Note: the PDK is modified. The flow below ran on ASAP7 with modified .lib files, in which the cells' delays, pin capacitances and power were randomly rescaled. The results are therefore not those of the original ASAP7. The other PDK files (.lef, .gds, wire RC) are unchanged.

**src/rtl/lcd_pkg.sv**
```systemverilog
// Shared definitions for the segment-LCD waveform sequencer: bias-level codes,
// common count and frame polarity encoding.
package lcd_pkg;

  localparam logic [1:0] V0 = 2'b00;
  localparam logic [1:0] V1 = 2'b01;
  localparam logic [1:0] V2 = 2'b10;
  localparam logic [1:0] V3 = 2'b11;

  localparam int NCOM = 4;

  typedef enum logic {
    POL_POS = 1'b0,
    POL_NEG = 1'b1
  } pol_t;

endpackage

```
**src/rtl/lcd_frame_timer.sv**
```systemverilog
// Phase prescaler, common-phase index and frame polarity for the LCD sequencer.
// Everything is held at zero while disabled so re-enabling starts a fresh frame.
module lcd_frame_timer
  import lcd_pkg::*;
#(
  parameter int DIV = 768,
  parameter int CW  = $clog2(DIV)
) (
  input  logic       clk,
  input  logic       rstn,
  input  logic       enable,
  output logic [1:0] ph,
  output pol_t       pol,
  output logic       phase_tick,
  output logic       frame_end
);

  logic [CW-1:0] cnt;

  assign phase_tick = enable && (cnt == CW'(DIV - 1));
  assign frame_end  = phase_tick && (ph == 2'd3) && (pol == POL_NEG);

  always_ff @(posedge clk or negedge rstn) begin
    if (!rstn) begin
      cnt <= '0;
      ph  <= 2'd0;
      pol <= POL_POS;
    end else if (!enable) begin
      cnt <= '0;
      ph  <= 2'd0;
      pol <= POL_POS;
    end else if (phase_tick) begin
      cnt <= '0;
      ph  <= ph + 2'd1;
      if (ph == 2'd3) begin
        pol <= (pol == POL_POS) ? POL_NEG : POL_POS;
      end
    end else begin
      cnt <= cnt + CW'(1);
    end
  end

endmodule

```
**src/rtl/lcd_waveform_gen.sv**
```systemverilog
// 1/4-duty, 1/3-bias segment LCD sequencer: double-buffered segment image,
// registered 2-bit bias-level codes for every COM and SEG pin.
module lcd_waveform_gen
  import lcd_pkg::*;
#(
  parameter int NSEG = 8,
  parameter int DIV  = 768
) (
  input  logic                clk,
  input  logic                rstn,
  input  logic                enable,
  input  logic                wr_en,
  input  logic [1:0]          wr_com,
  input  logic [NSEG-1:0]     wr_data,
  input  logic                commit,
  output logic                commit_pending,
  output logic                frame_start,
  output logic [2*NCOM-1:0]   com_voltage,
  output logic [2*NSEG-1:0]   seg_voltage
);

  logic [1:0]      ph;
  pol_t            pol;
  logic            phase_tick;
  logic            frame_end;
  logic            at_phase_start;
  logic [NSEG-1:0] shadow      [NCOM];
  logic [NSEG-1:0] active      [NCOM];
  logic [NSEG-1:0] shadow_next [NCOM];
  logic            apply_commit;
  logic [2*NCOM-1:0] com_next;
  logic [2*NSEG-1:0] seg_next;
  logic            start_next;

  lcd_frame_timer #(.DIV(DIV)) u_timer (
    .clk        (clk),
    .rstn       (rstn),
    .enable     (enable),
    .ph         (ph),
    .pol        (pol),
    .phase_tick (phase_tick),
    .frame_end  (frame_end)
  );

  // The copy takes shadow_next so a write landing on the commit clock is included.
  always_comb begin
    shadow_next = shadow;
    if (wr_en) begin
      shadow_next[wr_com] = wr_data;
    end
  end

  assign apply_commit = (commit || commit_pending) && (!enable || frame_end);
  assign start_next   = enable && at_phase_start && (ph == 2'd0) && (pol == POL_POS);

  always_comb begin
    com_next = '0;
    seg_next = '0;
    if (enable) begin
      for (int k = 0; k < NCOM; k++) begin
        if (pol == POL_POS) begin
          com_next[2*k +: 2] = (ph == 2'(k)) ? V3 : V1;
        end else begin
          com_next[2*k +: 2] = (ph == 2'(k)) ? V0 : V2;
        end
      end
      for (int i = 0; i < NSEG; i++) begin
        if (pol == POL_POS) begin
          seg_next[2*i +: 2] = active[ph][i] ? V0 : V2;
        end else begin
          seg_next[2*i +: 2] = active[ph][i] ? V3 : V1;
        end
      end
    end
  end

  always_ff @(posedge clk or negedge rstn) begin
    if (!rstn) begin
      for (int k = 0; k < NCOM; k++) begin
        shadow[k] <= '0;
        active[k] <= '0;
      end
      commit_pending <= 1'b0;
      at_phase_start <= 1'b1;
      frame_start    <= 1'b0;
      com_voltage    <= '0;
      seg_voltage    <= '0;
    end else begin
      shadow <= shadow_next;
      if (apply_commit) begin
        active <= shadow_next;
      end
      if (apply_commit) begin
        commit_pending <= 1'b0;
      end else if (enable && commit) begin
        commit_pending <= 1'b1;
      end
      at_phase_start <= !enable || phase_tick;
      frame_start    <= start_next;
      com_voltage    <= com_next;
      seg_voltage    <= seg_next;
    end
  end

endmodule

```
**config.mk**
```make
export PLATFORM = asap7
export DESIGN_NAME = lcd_waveform_gen
export DESIGN_NICKNAME = d
export VERILOG_FILES = /design/src/rtl/lcd_pkg.sv /design/src/rtl/lcd_frame_timer.sv /design/src/rtl/lcd_waveform_gen.sv
export SDC_FILE = /design/constraint.sdc
export NUM_CORES = 1
export LEC_CHECK = 0
export BUFFER_PORTS_ARGS = -buffer_cell BUFx2_ASAP7_75t_R
export CAP_MARGIN = 15
export CORE_ASPECT_RATIO = 1.4
export CORE_MARGIN = 0.75
export CORE_UTILIZATION = 45
export CORNER = WC
export DETAILED_ROUTE_END_ITERATION = 7
export PLACE_DENSITY = 0.69
export SETUP_SLACK_MARGIN = 50.0
export SYNTH_ARGS = -nofsm -noshare
export SYNTH_HDL_FRONTEND = slang
export SYNTH_SLANG_ARGS = --single-unit
export WC_NLDM_LIB_FILES = /design/modified/asap7sc7p5t_AO_RVT_SS_nldm_211120.lib /design/modified/asap7sc7p5t_INVBUF_RVT_SS_nldm_220122.lib /design/modified/asap7sc7p5t_OA_RVT_SS_nldm_211120.lib /design/modified/asap7sc7p5t_SIMPLE_RVT_SS_nldm_211120.lib /design/modified/asap7sc7p5t_SEQ_RVT_SS_nldm_220123.lib
```
**constraint.sdc**
```tcl
# times in ps, capacitances in fF
create_clock -name clk -period 908 [get_ports clk]
set_input_delay 181.6 -clock clk [delete_from_list [all_inputs] [get_ports clk]]
set_output_delay 181.6 -clock clk [all_outputs]
set_load 5 [all_outputs]
```
**asap7_excerpts/config.mk**
```make
# Excerpt of asap7/config.mk
# The design's config.mk overrides what is set with ?=.
export DONT_USE_CELLS          = *x1p*_ASAP7* *xp*_ASAP7*
export DONT_USE_CELLS          += SDF* ICG*
export IO_PLACER_H             ?= M4
export IO_PLACER_V             ?= M5
export MIN_ROUTING_LAYER       ?= M2
export MIN_CLK_ROUTING_LAYER   ?= M4
export MAX_ROUTING_LAYER       ?= M7
```
**asap7_excerpts/tech.lef**
```lef
# Excerpt of asap7/lef/asap7_tech_1x_201209.lef
LAYER M2
  TYPE ROUTING ;
  DIRECTION HORIZONTAL ;
  WIDTH 0.018 ;
  PITCH 0.045 0.036 ;
END M2
LAYER M3
  TYPE ROUTING ;
  DIRECTION VERTICAL ;
  PITCH 0.036 ;
  WIDTH 0.018 ;
END M3
LAYER M4
  TYPE ROUTING ;
  DIRECTION HORIZONTAL ;
  PITCH 0.048 ;
  WIDTH 0.024 ;
END M4
LAYER M5
  TYPE ROUTING ;
  DIRECTION VERTICAL ;
  PITCH 0.048 ;
  WIDTH 0.024 ;
END M5
LAYER M6
  TYPE ROUTING ;
  DIRECTION HORIZONTAL ;
  PITCH 0.064 ;
  WIDTH 0.032 ;
END M6
LAYER M7
  TYPE ROUTING ;
  DIRECTION VERTICAL ;
  PITCH 0.064 ;
  WIDTH 0.032 ;
  TYPE ROUTING ;
  DIRECTION VERTICAL ;
END M7
# Excerpt of asap7/lef/asap7sc7p5t_28_R_1x_220121a.lef
SITE asap7sc7p5t
  CLASS CORE ;
  SIZE 0.054 BY 0.270 ;
END asap7sc7p5t
```
**asap7_excerpts/setRC.tcl**
```tcl
# Excerpt of asap7/setRC.tcl
# Resistance in kohm and capacitance in fF, per um of wire. Final timing uses extracted values instead.
set_layer_rc -layer M2 -resistance 4.62311E-02 -capacitance 1.84542E-01
set_layer_rc -layer M3 -resistance 3.63251E-02 -capacitance 1.53955E-01
set_layer_rc -layer M4 -resistance 2.03083E-02 -capacitance 1.89434E-01
set_layer_rc -layer M5 -resistance 1.93005E-02 -capacitance 1.71593E-01
set_layer_rc -layer M6 -resistance 1.18619E-02 -capacitance 1.76146E-01
set_layer_rc -layer M7 -resistance 1.25311E-02 -capacitance 1.47030E-01
set_wire_rc -signal -resistance 3.23151E-02 -capacitance 1.73323E-01
set_wire_rc -clock -resistance 5.13971E-02 -capacitance 1.44549E-01
```
**asap7_excerpts/modified/cells.lib**
```liberty
/* Modified .lib (not the original ASAP7 values) */
/* Excerpt of the modified library that the flow read. It holds, for a selection of cell families,
   the type with the most total area after synthesis (run 1). It also covers part of the worst setup
   path after layout (run 1). Delay tables are given for some arcs of that path, cut to the rows and
   columns near its slews and loads. Where several tables fit an arc's edges, the slowest sets its
   delay; tables that set no delay on this path are left out. The other tables are samples, cut to
   their first index points. All files have the units and conditions of the first. Everything else
   is left out. */
/* /design/modified/asap7sc7p5t_AO_RVT_SS_nldm_211120.lib (modified) */
library (asap7sc7p5t_AO_RVT_SS_nldm_211120) {
  delay_model : table_lookup;
  capacitive_load_unit (1,ff);
  leakage_power_unit : "1pW";
  time_unit : "1ps";
  voltage_unit : "1V";
  nom_voltage : 0.63;
  lu_table_template (delay_template_7x7_x1) {
    variable_1 : input_net_transition;
    variable_2 : total_output_net_capacitance;
  }
  cell (AO21x1_ASAP7_75t_R) {
    area : 0.08748;
    leakage_power () {
      value : 1005.21;
    }
    pin (Y) {
      direction : output;
      function : "(A1 * A2) + (B)";
      timing () {
        related_pin : "A1";
        timing_sense : positive_unate;
        timing_type : combinational;
        cell_rise (delay_template_7x7_x1) {
          index_1 ("5, 10, 20");
          index_2 ("0.72, 1.44, 2.88");
          values ( \
            "20.3602, 24.6927, 32.6749", \
            "21.4021, 25.7372, 33.7183", \
            "23.4173, 27.7241, 35.7078" \
          );
        }
      }
    }
    pin (A1) {
      direction : input;
      capacitance : 0.41675;
    }
    pin (A2) {
      direction : input;
      capacitance : 0.427884;
    }
    pin (B) {
      direction : input;
      capacitance : 0.428604;
    }
  }
}
/* /design/modified/asap7sc7p5t_INVBUF_RVT_SS_nldm_220122.lib (modified) */
library (asap7sc7p5t_INVBUF_RVT_SS_nldm_211120) {
  lu_table_template (delay_template_7x7_x1) {
    variable_1 : input_net_transition;
    variable_2 : total_output_net_capacitance;
  }
  cell (BUFx2_ASAP7_75t_R) {
    area : 0.0729;
    leakage_power () {
      value : 678.924;
    }
    pin (Y) {
      direction : output;
      function : "A";
    }
    pin (A) {
      direction : input;
      capacitance : 0.481175;
    }
  }
  cell (BUFx6f_ASAP7_75t_R) {
    area : 0.1458;
    pin (Y) {
      direction : output;
      function : "A";
      timing () {
        related_pin : "A";
        timing_sense : positive_unate;
        timing_type : combinational;
        cell_fall (delay_template_7x7_x1) {
          index_1 ("80, 160, 320");
          index_2 ("23.04, 46.08");
          values ( \
            "81.3745, 105.003", \
            "99.445, 123.334", \
            "122.825, 147.028" \
          );
        }
      }
    }
    pin (A) {
      direction : input;
      capacitance : 1.06328;
    }
  }
  cell (INVx1_ASAP7_75t_R) {
    area : 0.04374;
    leakage_power () {
      value : 381.865;
    }
    pin (Y) {
      direction : output;
      function : "!A";
      timing () {
        related_pin : "A";
        timing_sense : negative_unate;
        timing_type : combinational;
        cell_rise (delay_template_7x7_x1) {
          index_1 ("5, 10");
          index_2 ("0.72, 1.44");
          values ( \
            "13.0162, 19.1565", \
            "15.3342, 21.5169" \
          );
        }
      }
    }
    pin (A) {
      direction : input;
      capacitance : 0.64243;
    }
  }
}
/* /design/modified/asap7sc7p5t_OA_RVT_SS_nldm_211120.lib (modified) */
library (asap7sc7p5t_OA_RVT_SS_nldm_211120) {
  lu_table_template (delay_template_7x7_x1) {
    variable_1 : input_net_transition;
    variable_2 : total_output_net_capacitance;
  }
  power_lut_template (power_template_7x7_x1) {
    variable_1 : input_transition_time;
    variable_2 : total_output_net_capacitance;
  }
  cell (OA21x2_ASAP7_75t_R) {
    area : 0.10206;
    leakage_power () {
      value : 1422.54;
    }
    pin (Y) {
      direction : output;
      function : "(A1 * B) + (A2 * B)";
      timing () {
        related_pin : "B";
        timing_sense : positive_unate;
        timing_type : combinational;
        when : "(A1 * !A2)";
        cell_rise (delay_template_7x7_x1) {
          index_1 ("40, 80");
          index_2 ("1.44, 2.88");
          values ( \
            "32.9537, 37.7019", \
            "39.7221, 44.6087" \
          );
        }
      }
      internal_power () {
        related_pin : "B";
        when : "(!A1 * A2)";
        rise_power (power_template_7x7_x1) {
          index_1 ("5, 10");
          index_2 ("1.44, 2.88, 5.76");
          values ( \
            "0.191339, 0.199744, 0.207576", \
            "0.188662, 0.196771, 0.204737" \
          );
        }
      }
    }
    pin (A1) {
      direction : input;
      capacitance : 0.574566;
    }
    pin (A2) {
      direction : input;
      capacitance : 0.608075;
    }
    pin (B) {
      direction : input;
      capacitance : 0.595401;
    }
  }
  cell (OA31x2_ASAP7_75t_R) {
    area : 0.2187;
    pin (Y) {
      direction : output;
      function : "(A1 * B1) + (A2 * B1) + (A3 * B1)";
      timing () {
        related_pin : "A1";
        timing_sense : positive_unate;
        timing_type : combinational;
        cell_fall (delay_template_7x7_x1) {
          index_1 ("20, 40, 80");
          index_2 ("23.04, 46.08, 92.16");
          values ( \
            "80.6758, 126.567, 218.044", \
            "83.5539, 129.433, 220.909", \
            "88.4591, 134.321, 225.798" \
          );
        }
      }
    }
    pin (A1) {
      direction : input;
      capacitance : 0.919688;
    }
    pin (A2) {
      direction : input;
      capacitance : 0.924458;
    }
    pin (A3) {
      direction : input;
      capacitance : 1.12458;
    }
    pin (B1) {
      direction : input;
      capacitance : 0.522097;
    }
  }
}
/* /design/modified/asap7sc7p5t_SIMPLE_RVT_SS_nldm_211120.lib (modified) */
library (asap7sc7p5t_SIMPLE_RVT_SS_nldm_211120) {
  lu_table_template (delay_template_7x7_x1) {
    variable_1 : input_net_transition;
    variable_2 : total_output_net_capacitance;
  }
  power_lut_template (power_template_7x7_x1) {
    variable_1 : input_transition_time;
    variable_2 : total_output_net_capacitance;
  }
  cell (AND3x1_ASAP7_75t_R) {
    area : 0.08748;
    leakage_power () {
      value : 1130.85;
    }
    pin (Y) {
      direction : output;
      function : "(A * B * C)";
      timing () {
        related_pin : "A";
        timing_sense : positive_unate;
        timing_type : combinational;
        cell_rise (delay_template_7x7_x1) {
          index_1 ("5, 10, 20");
          index_2 ("0.72, 1.44");
          values ( \
            "34.952, 41.3103", \
            "36.2714, 42.5922", \
            "39.2956, 45.635" \
          );
        }
      }
    }
    pin (A) {
      direction : input;
      capacitance : 0.449908;
    }
    pin (B) {
      direction : input;
      capacitance : 0.419129;
    }
    pin (C) {
      direction : input;
      capacitance : 0.418481;
    }
  }
  cell (NAND2x1_ASAP7_75t_R) {
    area : 0.08748;
    leakage_power () {
      value : 489.552;
    }
    pin (Y) {
      direction : output;
      function : "(!A) + (!B)";
      timing () {
        related_pin : "B";
        timing_sense : negative_unate;
        timing_type : combinational;
        cell_rise (delay_template_7x7_x1) {
          index_1 ("20, 40, 80, 160");
          index_2 ("0.72, 1.44");
          values ( \
            "21.7595, 27.6764", \
            "28.6508, 36.4407", \
            "38.1586, 48.7471", \
            "51.1772, 65.8139" \
          );
        }
      }
      internal_power () {
        related_pin : "B";
        rise_power (power_template_7x7_x1) {
          index_1 ("5, 10, 20");
          index_2 ("0.72, 1.44, 2.88");
          values ( \
            "0.202833, 0.209177, 0.213792", \
            "0.194502, 0.202446, 0.207948", \
            "0.188033, 0.192318, 0.20034" \
          );
        }
      }
    }
    pin (A) {
      direction : input;
      capacitance : 0.961895;
    }
    pin (B) {
      direction : input;
      capacitance : 0.961422;
    }
  }
  cell (NOR2x1_ASAP7_75t_R) {
    area : 0.08748;
    leakage_power () {
      value : 1014.4;
    }
    pin (Y) {
      direction : output;
      function : "(!A * !B)";
      timing () {
        related_pin : "A";
        timing_sense : negative_unate;
        timing_type : combinational;
        cell_rise (delay_template_7x7_x1) {
          index_1 ("5, 10, 20");
          index_2 ("0.72, 1.44");
          values ( \
            "10.8769, 14.5039", \
            "12.1499, 15.8039", \
            "14.3537, 18.035" \
          );
        }
      }
    }
    pin (A) {
      direction : input;
      capacitance : 0.73336;
    }
    pin (B) {
      direction : input;
      capacitance : 0.74541;
    }
  }
  cell (OR3x1_ASAP7_75t_R) {
    area : 0.08748;
    leakage_power () {
      value : 636.922;
    }
    pin (Y) {
      direction : output;
      function : "(A) + (B) + (C)";
    }
    pin (A) {
      direction : input;
      capacitance : 0.483278;
    }
    pin (B) {
      direction : input;
      capacitance : 0.449595;
    }
    pin (C) {
      direction : input;
      capacitance : 0.450053;
    }
  }
  cell (OR4x1_ASAP7_75t_R) {
    area : 0.10206;
    pin (Y) {
      direction : output;
      function : "(A) + (B) + (C) + (D)";
      timing () {
        related_pin : "C";
        timing_sense : positive_unate;
        timing_type : combinational;
        cell_fall (delay_template_7x7_x1) {
          index_1 ("40, 80");
          index_2 ("1.44, 2.88, 5.76, 11.52");
          values ( \
            "58.1908, 66.7848, 80.9843, 106.125", \
            "63.7245, 72.3675, 86.6736, 111.866" \
          );
        }
      }
    }
    pin (A) {
      direction : input;
      capacitance : 0.487509;
    }
    pin (B) {
      direction : input;
      capacitance : 0.448694;
    }
    pin (C) {
      direction : input;
      capacitance : 0.445151;
    }
    pin (D) {
      direction : input;
      capacitance : 0.461952;
    }
  }
  cell (OR5x1_ASAP7_75t_R) {
    area : 0.11664;
    pin (Y) {
      direction : output;
      function : "(A) + (B) + (C) + (D) + (E)";
      timing () {
        related_pin : "E";
        timing_sense : positive_unate;
        timing_type : combinational;
        cell_fall (delay_template_7x7_x1) {
          index_1 ("20, 40, 80");
          index_2 ("2.88, 5.76");
          values ( \
            "78.1753, 93.5357", \
            "80.8181, 96.1596", \
            "85.1556, 100.526" \
          );
        }
      }
    }
    pin (A) {
      direction : input;
      capacitance : 0.425091;
    }
    pin (B) {
      direction : input;
      capacitance : 0.38257;
    }
    pin (C) {
      direction : input;
      capacitance : 0.381211;
    }
    pin (D) {
      direction : input;
      capacitance : 0.382337;
    }
    pin (E) {
      direction : input;
      capacitance : 0.41507;
    }
  }
  cell (TIEHIx1_ASAP7_75t_R) {
    area : 0.04374;
    leakage_power () {
      value : 0.677112;
    }
    pin (H) {
      direction : output;
      function : "1";
    }
  }
  cell (XNOR2x2_ASAP7_75t_R) {
    area : 0.16038;
    leakage_power () {
      value : 1147.99;
    }
    pin (Y) {
      direction : output;
      function : "(A * B) + (!A * !B)";
      timing () {
        related_pin : "A";
        timing_sense : positive_unate;
        timing_type : combinational;
        when : "B";
        cell_rise (delay_template_7x7_x1) {
          index_1 ("5, 10");
          index_2 ("1.44, 2.88");
          values ( \
            "28.3588, 33.5924", \
            "29.5357, 34.7712" \
          );
        }
      }
    }
    pin (A) {
      direction : input;
      capacitance : 0.893169;
    }
    pin (B) {
      direction : input;
      capacitance : 0.850203;
    }
  }
}
/* /design/modified/asap7sc7p5t_SEQ_RVT_SS_nldm_220123.lib (modified) */
library (asap7sc7p5t_SEQ_RVT_SS_nldm_220123) {
  lu_table_template (delay_template_7x7) {
    variable_1 : input_net_transition;
    variable_2 : total_output_net_capacitance;
  }
  power_lut_template (passive_power_template_7x1) {
    variable_1 : input_transition_time;
  }
  cell (DFFASRHQNx1_ASAP7_75t_R) {
    area : 0.37908;
    leakage_power () {
      value : 1441.58;
    }
    pin (QN) {
      direction : output;
      function : "IQN";
      timing () {
        related_pin : "CLK";
        timing_sense : non_unate;
        timing_type : rising_edge;
        cell_fall (delay_template_7x7) {
          index_1 ("40, 80, 160");
          index_2 ("1.44, 2.88, 5.76");
          values ( \
            "101.113, 115.184, 135.509", \
            "112.054, 126.126, 146.472", \
            "127.562, 141.629, 161.979" \
          );
        }
      }
    }
    pin (CLK) {
      direction : input;
      capacitance : 0.347186;
      internal_power () {
        when : "(!D * !RESETN * !SETN * !QN)";
        rise_power (passive_power_template_7x1) {
          index_1 ("5, 10, 20");
          values ( \
            "0.218636, 0.217017, 0.214452" \
          );
        }
      }
    }
    pin (D) {
      direction : input;
      capacitance : 0.422249;
    }
    pin (RESETN) {
      direction : input;
      capacitance : 0.56322;
    }
    pin (SETN) {
      direction : input;
      capacitance : 0.821128;
    }
    ff (IQN,IQNN) {
      clear : "!SETN";
      clocked_on : "CLK";
      next_state : "!D";
      preset : "!RESETN";
    }
  }
}
```
The following results are with the modified .lib, not the original.
* After elaboration in Yosys (flattened, before gate mapping)
Cells that the tools add are included.
** Word-level totals
- Logic and storage cells :: 101
- Register bits :: 104
- Input port bits :: 15
- Output and inout bits :: 26
** Operators by class
- Bitwise logic cells :: 3
- $add $sub $neg :: 2
- Order comparisons :: 3
- Reductions and logical operators :: 16
- Equal/unequal tests :: 6
- Mux-type cells :: 55
** Operators by type and width (count)
- 2-to-1 mux 2 bit :: 38
- bitwise mux 32 bit :: 1
- 2-to-1 mux 32 bit :: 1
- 2-to-1 mux 8 bit :: 4
- 2-to-1 mux 10 bit :: 2
- binary-select mux 8 bit (select 2 bit) :: 1
- demux 8 bit (select 2 bit) :: 1
- 2-to-1 mux 16 bit :: 1
- adder 10 x 1 -> 10 bit (second input constant) :: 1
- == test 10 bit (second input constant) :: 1
- logical AND 1 bit :: 9
- >= comparator 3 bit (second input constant) :: 2
- 2-to-1 mux 1 bit :: 6
- NOT 2 -> 3 bit :: 2
- == test 2 bit (second input constant) :: 2
- inequality test 2 x 1 -> 1 bit (second input constant) :: 2
- logical OR 1 bit :: 3
- less-than comparator 3 x 1 -> 1 bit (second input constant) :: 1
- adder 2 x 1 -> 2 bit (second input constant) :: 1
- == test 2 x 1 -> 1 bit (second input constant) :: 1
- zero test 2 bit :: 1
- AND reduction 2 bit :: 1
- nonzero test 2 bit :: 1
- zero test 1 bit :: 1
- NOT 1 bit :: 1

* Longest topological paths before layout
Gate-level depths: netlist (run 1).
- Depth in word-level cells :: 7
- Depth in mapped cells :: 7
- Gate-level depth less buffers :: 5

* Cells and area by module
A second synthesis (run 1) with hierarchy kept.
** Second synthesis, totals
- Cell total of the unflattened synthesis :: 442
- Area total of the unflattened synthesis :: 69.153 um^2
** By module, submodules not included
- lcd_waveform_gen :: cells each 375, sequential area each 30.705 um^2, area each 59.166 um^2, times used 1
- lcd_frame_timer :: cells each 67, sequential area each 4.928 um^2, area each 9.987 um^2, times used 1

* Worst setup path before layout (run 1)
No wires, ideal clock.
- Path kind :: input -> register
- Start :: input wr_en
- End :: register active[14] in the netlist's numbering
- Library setup time :: 32.9 ps
- Buffers on the path :: 2
- Data required time :: 875.1 ps
- Slack :: 430.9 ps
- Data arrival time :: 444.2 ps
- Stages :: 7
- Path through :: INVx1 OR3x1 BUFx2 BUFx2 NAND2x1 OA21x2 OA21x2
** RTL lines
- start, declared :: RTL line lcd_waveform_gen.sv:12 : input logic wr_en,
- end signal, assigned :: RTL line lcd_waveform_gen.sv:91 : active <= shadow_next;
- end, declared :: RTL line lcd_waveform_gen.sv:28 : logic [NSEG-1:0] active [NCOM];

* Worst setup path in the final report (run 1)
- Start :: register u_timer.cnt[0]
- End :: register active[12] in the netlist's numbering
** Between the ends
- Longest elaborated chain between the ends :: 6
** RTL lines
- start, declared :: RTL line lcd_frame_timer.sv:18 : logic [CW-1:0] cnt;
- start signal, assigned :: RTL line lcd_frame_timer.sv:39 : cnt <= cnt + CW'(1);
- == test 10 bit :: RTL line lcd_frame_timer.sv:20 : assign phase_tick = enable && (cnt == CW'(DIV - 1));
- logical AND 1 bit :: RTL line lcd_frame_timer.sv:20
- logical AND 1 bit (2 in series) :: RTL line lcd_frame_timer.sv:21 : assign frame_end = phase_tick && (ph == 2'd3) && (pol == POL_NEG);
- logical OR 1 bit :: RTL line lcd_waveform_gen.sv:53 : assign apply_commit = (commit || commit_pending) && (!enable || frame_end);
- logical AND 1 bit :: RTL line lcd_waveform_gen.sv:53
Every way passes these cells.
A chain may end at the register's enable or synchronous reset.

* The excerpt's cells in the synthesized netlist (run 1)
** Cells by type
- DFFASRHQNx1 :: count 94, total area 35.634 um^2
- NAND2x1 :: count 83, total area 7.261 um^2
- OA21x2 :: count 66, total area 6.736 um^2
- BUFx2 :: count 32, total area 2.333 um^2
- INVx1 :: count 41, total area 1.793 um^2
- AND3x1 :: count 18, total area 1.575 um^2
- OR3x1 :: count 18, total area 1.575 um^2
- AO21x1 :: count 4, total area 0.350 um^2
- XNOR2x2 :: count 2, total area 0.321 um^2
- OR4x1 :: count 3, total area 0.306 um^2
- NOR2x1 :: count 3, total area 0.262 um^2
- OR5x1 :: count 2, total area 0.233 um^2
- OA31x2 :: count 1, total area 0.219 um^2
- TIEHIx1 :: count 1, total area 0.044 um^2
- types not in the excerpt (11) :: count 52, total area 6.255 um^2
- total :: count 420, total area 64.896 um^2

* Cell delays on the worst setup path of the routed design (run 1)
Loads are pin plus wire capacitance. Wire resistance can move a delay away from a plain table lookup.
** Launch
- Path kind :: register -> register
- Launch clock arrival :: 115.1 ps
** Arcs
- DFFASRHQNx1 :: pins CLK to QN, edge in and out rise to fall, wire delay to the input 0.0 ps, input transition 44.8 ps, fanout 5, output load 3.64 fF, arc delay 121.7 ps
- OR4x1 :: pins C to Y, edge in and out fall to fall, wire delay to the input 0.3 ps, input transition 68.0 ps, fanout 6, output load 4.18 fF, arc delay 76.9 ps
- OR5x1 :: pins E to Y, edge in and out fall to fall, wire delay to the input 0.5 ps, input transition 50.9 ps, fanout 6, output load 4.09 fF, arc delay 88.2 ps
- OA31x2 :: pins A1 to Y, edge in and out fall to fall, wire delay to the input 0.5 ps, input transition 54.2 ps, fanout 38, output load 34.59 fF, arc delay 103.1 ps
- BUFx6f :: pins A to Y, edge in and out fall to fall, wire delay to the input 9.5 ps, input transition 165.0 ps, fanout 28, output load 24.04 fF, arc delay 98.7 ps
- NAND2x1 :: pins B to Y, edge in and out fall to rise, wire delay to the input 6.6 ps, input transition 71.0 ps, fanout 1, output load 0.77 fF, arc delay 36.7 ps
- OA21x2 :: pins B to Y, edge in and out rise to rise, wire delay to the input 0.1 ps, input transition 40.2 ps, fanout 1, output load 0.54 fF, arc delay 30.0 ps
** End of the path
- Data arrival time :: 687.9 ps
- Data required time :: 997.3 ps
- Slack :: 309.4 ps

The following results are with the modified .lib, not the original.
==> summary.md, run 1 <==
| Metric | Value |
|---|---|
| Status | completed |
| Share of cells above drive strength 1 | 30.15% |
| Die H | 15.71 um |
| Syn Inst Count | 420 |
| HP Start | at_phase_start |
| Die area | 183.0 um^2 |
| Clk slew on worst S/H paths | 45 ps |
| Power per Cell Area | 3047 mW/mm^2 |
| Crit end category | flip-flop |
| Hold violation count in the final report | 0 |
| Clock root buffer master | BUFx4 |
| Period utilization | 65.93% |
| DR WL M3 | 523 um |
| Post-CTS Resized | 0 |
| Worst slew margin | 28.50% |
| DRT Pass-1 Iters | 2 |
| Power Total | 0.0002247 W |
| Final Max Tran Viols | 0 |
| Post-synthesis sequential area ratio | 54.91% |
| Post-synth top area cell | DFFASRHQNx1 |
| Syn-to-layout area delta | 13.61% |
| Largest net degree at the start of global routing | 50 |
| Mapped Area | 64.90 um^2 |
| Worst Path Max Fanout | 38 |
| Worst VDD drop | 1166 uV |
| Req. time, crit path | 997 ps |
| Clock skew | 7.809 ps |
| Clock latency at the later pin of the worst-skew pair | 117 ps |
| Buffer and inverter count on the worst path | 1 |
| Synth cell types | 25 |
| Fin crit period | 598.6 ps |
| R2R Setup Slk | 309 ps |
| Initial core utilization | 45.77% |
| Reg2Reg Depth | 6 |
| RSZ-0062 raised after global routing | no |
| Final Core Density | 52.01% |
| First-pass GRT wire length | 1703 um |
| DRT antenna net count | 0 |
| Slowest Stage Delay on Critical Path | 122 ps |
| Placer Congestion | 0.5160 |
| # setup viols final | 0 |
| Placed cells | 622 |
| Vias in the first global route | 3542 |
| Cell depth of the worst hold path | 2 |
| Core footprint | 141.8 um^2 |
| Worst Hold End | frame_start |
| Yosys top cell area share | 54.91% |
| Fill cells | 752 |
| Static leakage | 302.5 nW |
| Critical Path Start Type | flip-flop |
| Fin cells | 638 |
| Ant. Diodes | 0 |
| CTS tree | done |
| Worst min-delay path class | flip-flop to flip-flop |
| Final TNS setup | 0 ps |
| Nets | 544 |
| Syn_area_per_cell | 0.1545 um^2 |
| # Post-CTS Setup Buffers | 0 |
| M2 Routed Length | 390 um |
| Crit-path cells | OR4x1, OR5x1, OA31x2, BUFx6f, NAND2x1, OA21x2 |
| Kind of cell adding the most delay to the critical path | simple AND/OR/NAND/NOR gates |
| # IOs | 41 |
| Top sig layer | M5 |
| Global-route usage over all layers | 7.058% |
| Least-Margin Pin Slew | 228.8 ps |
| GRT overflow | 0 |
| Max H-tree Level | 3 |
| M4 wire length | 76 um |
| Max Clock Freq | 1670 MHz |
| CP max-delay cell | DFFASRHQNx1 |
| WP data arrival | 688 ps |
| Initial drt markers | 112 |
| Drt drc | 0 |
| TritonCTS buffer count | 9 |
| # clock sinks | 94 |
| Synth warnings | 1 |
| Synth area leaders | DFFASRHQNx1 (55%), NAND2x1 (11%), OA21x2 (10%), BUFx2 (3.6%), OA211x2 (2.9%) |
| Die width | 11.65 um |
| DP HPWL | 725.5 um |
| RR Endpoint | active[12] |
| Final WL | 1008 um |
| Clock Path Buffers | 2 |
| Crit Path Category | flip-flop to flip-flop |
| Total of max-cap violations | 0 |
| Total vias in the final route | 3838 |
| FF-to-FF Start | u_timer.cnt[0] |
| PortBufs | 40 |
| #FFs+latches synth | 94 |
| # hold bufs at CTS | 0 |
| FP Rows | 52 |
| DR vias/cell | 6.016 |
| Commonest non-fill, non-tap cells in the layout | DFFASRHQNx1 (94), TIEHIx1 (94), NAND2x1 (83) |
| Routed len/inst | 1.580 um |
==> registers in the layout, summed over array words and instances, names as in the netlist <==
| name | count |
|---|---|
| u_timer.pol | 1 |
| frame_start | 1 |
| shadow | 32 |
| commit_pending | 1 |
| seg_voltage | 9 |
| at_phase_start | 1 |
| com_voltage | 5 |
| active | 32 |
| u_timer.cnt | 10 |
| u_timer.ph | 2 |
==> final cells by class <==
cell class	instances	area, um^2	share of cell area, %
tap	104	3.033	4.113
multi-input combinational	245	23.95	32.49
inverter	41	1.793	2.432
clock inverter	5	0.3499	0.4746
timing repair buffer	44	3.353	4.548
clock buffer	11	1.502	2.037
tie	94	4.112	5.576
sequential	94	35.63	48.33
==> worst max-delay path by stage <==
stage	from	endpoint	slack (ps)	cells after the start
floorplan	wr_en	active[14]	431	7
global placement	enable	active[28]	282	5
detailed placement	enable	active[11]	274	5
CTS	u_timer.cnt[0]	active[27]	316	6
global route	u_timer.cnt[0]	active[12]	291	6
finish	u_timer.cnt[0]	active[12]	309	6
==> cell families after synthesis <==
family | after synthesis | share of synthesized area [%]
compound gates | 100 | 16.65
buf+inv | 80 | 8.111
simple gates | 141 | 19.28
flops | 94 | 54.91
other cells | 1 | 0.06740
xor+xnor | 4 | 0.9885
==> cells in the mapped netlist, drive strengths merged <==
master     count
NOR2           3
INV           41
AO21           4
XOR2           2
OR2            1
OR4            3
AO32           2
NAND2         84
XNOR2          2
TIEHI          1
DFFASRHQN     94
OR3           18
OA31           1
OR5            2
OAI21         10
BUF           39
AND2          11
AO211          1
OA21          66
AND3          18
OA211         16
AND4           1
==> worst reg2reg max path: stages (launching register included) <==
cell         delay [ps]
DFFASRHQNx1         122
OR4x1                77
OR5x1                89
OA31x2              104
BUFx6f              108
NAND2x1              43
OA21x2               30
==> where the power goes <==
group	switching (W)	internal, W	leakage [nW]	total [W]
registers	0.00000889	0.000100	84.7	0.000109
logic	0.0000224	0.0000323	205	0.0000549
clock network	0.0000279	0.0000324	12.6	0.0000603
==> per-layer routing <==
metal / GRT usage, % / vias to the layer above
M7: 0 / -
M6: 0 / 0
M5: 1.908 / 0
M4: 1.822 / 15
M3: 14.38 / 161
M2: 16.45 / 2184
M1: - / 1478
==> through the flow <==
stage                     instance area, um^2  setup slack (ps)  hold WS [ps]
after floorplan                         68.96             430.9         95.49
after global placement                  71.88             281.7         96.85
after detailed placement                71.88             273.6         97.03
after CTS                               73.73             315.8         96.62
after global routing                    73.73             291.4         95.38
final                                   73.73             309.4         95.84
No activity file was read; power rests on OpenSTA's default activity.
==> inputs of run 2 (changes only) <==
==> constraint.sdc (replaced) <==
# times in ps, capacitances in fF
create_clock -name clk -period 559 [get_ports clk]
set_input_delay 111.8 -clock clk [delete_from_list [all_inputs] [get_ports clk]]
set_output_delay 111.8 -clock clk [all_outputs]
set_load 5 [all_outputs]
The following results are with the modified .lib, not the original.
==> run 2 against run 1 <==
Against the previous run:
- sequential share of layout area fell by 1.2 points
- worst hold slack got worse by 82 ps
- first-iteration DRC count decreased by 22%
- highest routed layer unchanged
==> summary.md, run 2 (synthesis gave the netlist of run 1 again) <==
| Metric | Value |
|---|---|
| Status | completed (unchanged) |
| Fin cells | 647 (was 638) |
| Global-route usage over all layers | 7.168% (was 7.058%) |
| Period utilization | 89.88% (was 65.93%) |
| Worst min-delay path class | input pin to asynchronous set/reset pin (was flip-flop to flip-flop) |
| DRT Pass-1 Iters | 3 (was 2) |
| Pre-CTS setup slack | 55.62 ps (was 273.6 ps) |
| Worst VDD drop | 2341 uV (was 1166 uV) |
| Max H-tree Level | 3 (unchanged) |
| Fin crit period | 502.5 ps (was 598.6 ps) |
| # clock sinks | 94 (unchanged) |
| Least-Margin Pin Slew | 202.8 ps (was 228.8 ps) |
| DRT antenna net count | 0 (unchanged) |
| Worst slew margin | 36.62% (was 28.50%) |
| Placer Congestion | 0.5199 (was 0.5160) |
| Final Max Tran Viols | 0 (unchanged) |
| Die area | 183.0 um^2 (unchanged) |
| Die H | 15.71 um (unchanged) |
| Vias in the first global route | 3605 (was 3542) |
| Final WL | 1001 um (was 1008 um) |
| Critical Path Start Type | flip-flop (unchanged) |
| PortBufs | 40 (unchanged) |
| Ant. Diodes | 0 (unchanged) |
| Final TNS setup | 0 ps (unchanged) |
| Final worst slack | 56.55 ps (was 309.4 ps) |
| M2 Routed Length | 392 um (was 390 um) |
| Initial core utilization | 45.77% (unchanged) |
| WP data arrival | 591 ps (was 688 ps) |
| Total vias in the final route | 3836 (was 3838) |
| Share of cells above drive strength 1 | 31.31% (was 30.15%) |
| Commonest non-fill, non-tap cells in the layout | DFFASRHQNx1 (94), TIEHIx1 (94), NAND2x1 (83) (unchanged) |
| Worst Path Max Fanout | 24 (was 38) |
| TritonCTS buffer count | 9 (unchanged) |
| Core footprint | 141.8 um^2 (unchanged) |
| Largest regs | active x32, shadow x32, u_timer.cnt x10 (unchanged) |
| Routed len/inst | 1.547 um (was 1.580 um) |
| CTS tree | done (unchanged) |
| Clk slew on worst S/H paths | 45 ps (about the same) |
| Die width | 11.65 um (unchanged) |
| Final Core Density | 53.29% (was 52.01%) |
| Static leakage | 316.3 nW (was 302.5 nW) |
| Crit Path Category | flip-flop to flip-flop (unchanged) |
| DR WL M3 | 507 um (was 523 um) |
| Top sig layer | M5 (unchanged) |
| Clock latency at the later pin of the worst-skew pair | 117 ps (about the same) |
| FP Rows | 52 (unchanged) |
| RSZ-0062 raised after global routing | yes (was no) |
| Max Clock Freq | 1990 MHz (was 1670 MHz) |
| Clock root buffer master | BUFx4 (unchanged) |
| Clock skew | 7.626 ps (was 7.809 ps) |
| Nets | 553 (was 544) |
| # IOs | 41 (unchanged) |
| Placed cells | 630 (was 622) |
| Largest net degree at the start of global routing | 39 (was 50) |
| First-pass GRT wire length | 1712 um (was 1703 um) |
| DP HPWL | 726.5 um (was 725.5 um) |
| # setup viols final | 0 (unchanged) |
| Total of max-cap violations | 0 (unchanged) |
| Initial drt markers | 87 (was 112) |
| Hold violation count in the final report | 0 (unchanged) |
| WHS | 14.06 ps (was 95.84 ps) |
| Crit end category | flip-flop (unchanged) |
| Req. time, crit path | 648 ps (was 997 ps) |
| Clock Path Buffers | 2 (unchanged) |
| Power per Cell Area | 5294 mW/mm^2 (was 3047 mW/mm^2) |
| M4 wire length | 85 um (was 76 um) |
| DR vias/cell | 5.929 (was 6.016) |
| Drt drc | 0 (unchanged) |
| GRT overflow | 0 (unchanged) |
| Syn-to-layout area delta | 16.42% (was 13.61%) |
run 2: where the power goes:
group / switching, W / total, W / leakage (nW) / internal, W
registers: 0.0000142 / 0.000177 / 84.7 / 0.000163
clock network: 0.0000454 / 0.000131 / 18.4 / 0.0000855
logic: 0.0000370 / 0.0000916 / 213 / 0.0000544
run 2: path summary, 6_finish.rpt:
path                       slack, ps             end  depth (start not counted)      startpoint
min in group clk                  33      shadow[11]                          2      wr_data[3]
min                               14  u_timer.cnt[3]                          1            rstn
max                               57      active[28]                          6  u_timer.cnt[2]
max in group asynchronous        394       shadow[6]                          2            rstn
max reg2reg                       57      active[28]                          6  u_timer.cnt[2]
min reg2reg                       97      shadow[17]                          2      shadow[17]
run 2: timing repair:
item	in CTS	in global routing
hold buffers	0	0
setup endpoints to repair	11	9
gates resized for setup	2	1
setup buffers	1	0
cloned	0	0
run 2: routing by layer:
metal / track usage [%] / up-vias
M1: - / 1496
M2: 16.89 / 2168
M3: 14.33 / 156
M4: 1.954 / 16
M5: 1.997 / 0
M6: 0 / 0
M7: 0 / -
run 2: metrics by stage:
stage                     power (W)  instance area, um^2
final                     0.0004000                75.55
after global routing      0.0004129                75.55
after CTS                 0.0004016                75.52
after detailed placement  0.0002725                72.75
after global placement    0.0002712                72.75
after floorplan           0.0002600                68.96
run 2: worst max-delay path, cell delays in order, from the launching register on:
cell and delay (ps):
DFFASRHQNx1 114, OR4x1 77, OR5x1 85, OA31x2 64
BUFx12f 63, NAND2x1 30, OA21x2 30
run 2: cell type report:
class / count / area [um^2]
well taps: 104 / 3.033
tie cells: 94 / 4.112
flip-flops and latches: 94 / 35.63
clock inverters: 3 / 0.1895
multi-input cells: 245 / 23.95
repair buffers: 53 / 4.461
fillers: 735 / 66.22
clock buffers: 13 / 2.377
inverters: 41 / 1.793
==> inputs of run 3 (changes only) <==
--- a/config.mk
+++ b/config.mk
@@ -11,6 +11,7 @@
 export CORE_MARGIN = 0.75
 export CORE_UTILIZATION = 45
 export CORNER = WC
+export CTS_BUF_LIST = BUFx8_ASAP7_75t_R BUFx16f_ASAP7_75t_R
 export DETAILED_ROUTE_END_ITERATION = 7
 export PLACE_DENSITY = 0.69
 export SETUP_SLACK_MARGIN = 50.0
The following results are with the modified .lib, not the original.
==> run 3 against run 2 <==
Against the previous run:
- final area increased by 0.29%
- via count decreased by 0.65%
- largest cell class unchanged
- critical path type unchanged
- sequential power about the same
- sequential share of layout area decreased by 0.14 points
- combinational power about the same
- highest routed layer unchanged
- largest power group unchanged
==> summary.md, run 3 (synthesis gave the netlist of run 1 again) <==
| Metric | Value |
|---|---|
| Placed cell areas | 72.75 um^2 (unchanged) |
| Total of max-cap violations | 0 (unchanged) |
| Power per Cell Area | 5360 mW/mm^2 (was 5294 mW/mm^2) |
| M3 Resource Use GR | 14.17% (was 14.33%) |
| Kind of cell adding the most delay to the critical path | simple AND/OR/NAND/NOR gates (unchanged) |
| Final Max Tran Viols | 0 (unchanged) |
| Status | completed (unchanged) |
| DRT antenna net count | 0 (unchanged) |
| WHS | 41.25 ps (was 14.06 ps) |
| # clock sinks | 94 (unchanged) |
| Vias in the first global route | 3568 (was 3605) |
| Max H-tree Level | 3 (unchanged) |
| Least-Margin Pin Slew | 204.0 ps (was 202.8 ps) |
| Max Clock Freq | 2010 MHz (was 1990 MHz) |
| # hold bufs at CTS | 0 (unchanged) |
| Worst Path Max Fanout | 24 (unchanged) |
| Hold violation count in the final report | 0 (unchanged) |
| Crit Path Category | flip-flop to flip-flop (unchanged) |
| Req. time, crit path | 626 ps (was 648 ps) |
| Drt drc | 0 (unchanged) |
| Sequential Area | 35.63 um^2 (unchanged) |
| Largest net degree at the start of global routing | 39 (unchanged) |
| CTS tree | done (unchanged) |
| Commonest non-fill, non-tap cells in the layout | DFFASRHQNx1 (94), TIEHIx1 (94), NAND2x1 (83) (unchanged) |
| Die area | 183.0 um^2 (unchanged) |
| Buffer and inverter count on the worst path | 1 (unchanged) |
| Placer Congestion | 0.5199 (unchanged) |
| Final WL | 993 um (was 1001 um) |
| Initial drt markers | 71 (was 87) |
| Clock root buffer master | BUFx8 (was BUFx4) |
| Critical Path Start Type | flip-flop (unchanged) |
| Share of cells above drive strength 1 | 31.31% (unchanged) |
| Finished Cell Area | 75.77 um^2 (was 75.55 um^2) |
| CP max-delay cell | DFFASRHQNx1 (unchanged) |
| Worst slew margin | 36.25% (was 36.62%) |
| Initial core utilization | 45.77% (unchanged) |
| FP Rows | 52 (unchanged) |
| M2 usage | 16.79% (was 16.89%) |
| First-pass GRT wire length | 1698 um (was 1712 um) |
| WP data arrival | 564 ps (was 591 ps) |
| Fill cells | 730 (was 735) |
| Syn-to-layout area delta | 16.76% (was 16.42%) |
| Global-route usage over all layers | 7.110% (was 7.168%) |
| Routed len/inst | 1.535 um (was 1.547 um) |
| Period utilization | 88.99% (was 89.88%) |
| # IOs | 41 (unchanged) |
| Die H | 15.71 um (unchanged) |
| Core footprint | 141.8 um^2 (unchanged) |
| M4 Usage GRT | 1.888% (was 1.954%) |
| Grt peak-use layer | M2 (unchanged) |
| Ant. Diodes | 0 (unchanged) |
| Crit-path cells | OR4x1, OR5x1, OA31x2, BUFx12f, NAND2x1, OA21x2 (unchanged) |
| # setup viols final | 0 (unchanged) |
| Nets | 553 (unchanged) |
| Die width | 11.65 um (unchanged) |
| GRT overflow | 0 (unchanged) |
| Multi-input logic area | 23.95 um^2 (unchanged) |
| Clock skew | 5.704 ps (was 7.626 ps) |
| Pre-CTS setup slack | 55.62 ps (unchanged) |
| Slowest Stage Delay on Critical Path | 109 ps (was 114 ps) |
| RSZ-0062 raised after global routing | no (was yes) |
| Crit end category | flip-flop (unchanged) |
| DP HPWL | 726.5 um (unchanged) |
| PortBufs | 40 (unchanged) |
| Final Core Density | 53.45% (was 53.29%) |
| Clock latency at the later pin of the worst-skew pair | 97 ps (was 117 ps) |
| Fin crit period | 497.5 ps (was 502.5 ps) |
| Total vias in the final route | 3811 (was 3836) |
| Final TNS setup | 0 ps (unchanged) |
| Clk slew on worst S/H paths | 29 ps (was 45 ps) |
| TritonCTS buffer count | 9 (unchanged) |
| DRT Pass-1 Iters | 3 (unchanged) |
| DR vias/cell | 5.890 (was 5.929) |
| Final worst slack | 61.53 ps (was 56.55 ps) |
| Static leakage | 317.9 nW (was 316.3 nW) |
| Worst min-delay path class | input pin to asynchronous set/reset pin (unchanged) |
| Largest regs | active x32, shadow x32, u_timer.cnt x10 (unchanged) |
| Worst VDD drop | 1737 uV (was 2341 uV) |
| Clock Path Buffers | 2 (unchanged) |
run 3: metal layers:
layer	part of all wire [%]	routed length [um]
M3	50	501
M5	1.7	17
M7	0	0
M4	8.6	85
M2	39	388
M6	0	0
run 3: through the flow:
step,instances,power (W)
after floorplan,513,0.0002600
after detailed placement,630,0.0002725
after global routing,647,0.0004192
after CTS,646,0.0004075
final,647,0.0004061
after global placement,630,0.0002712
run 3: worst paths after layout:
path	slack (ps)	endpoint	from	cells past startpoint
setup / recovery	62	active[28]	u_timer.cnt[2]	6
hold / removal	41	u_timer.cnt[3]	rstn	1
setup reg to reg	62	active[28]	u_timer.cnt[2]	6
hold reg to reg	98	shadow[25]	shadow[25]	2
max in group asynchronous	373	shadow[6]	rstn	2
min in group clk	58	shadow[15]	wr_data[7]	2
run 3: worst reg2reg max path, delay by kind of cell (launching register included):
kind                   cells  stage delay, ps
buffers and inverters      1              70
AOI/OAI and AO/OA          2              93
DFF                        1             109
and+or+nand+nor            3             197
run 3: layout make-up:
class                   count  area share, %
clock buffers              12          3.348
tie cells                  94          5.426
multi-input cells         245          31.61
flip-flops and latches     94          47.03
well taps                 104          4.002
repair buffers             53          5.888
inverters                  41          2.367
clock inverters             4         0.3271
run 3: where the power goes:
group	internal (W)	switching, W
clock network	0.0000891	0.0000473
registers	0.000164	0.0000142
logic	0.0000544	0.0000369
run 3: what timing repair did:
| item | CTS | global route |
|---|---|---|
| setup buffers | 0 | 1 |
| resized for setup | 2 | 1 |
| endpoints found under the setup margin | 3 | 12 |
| pin swaps | 0 | 0 |
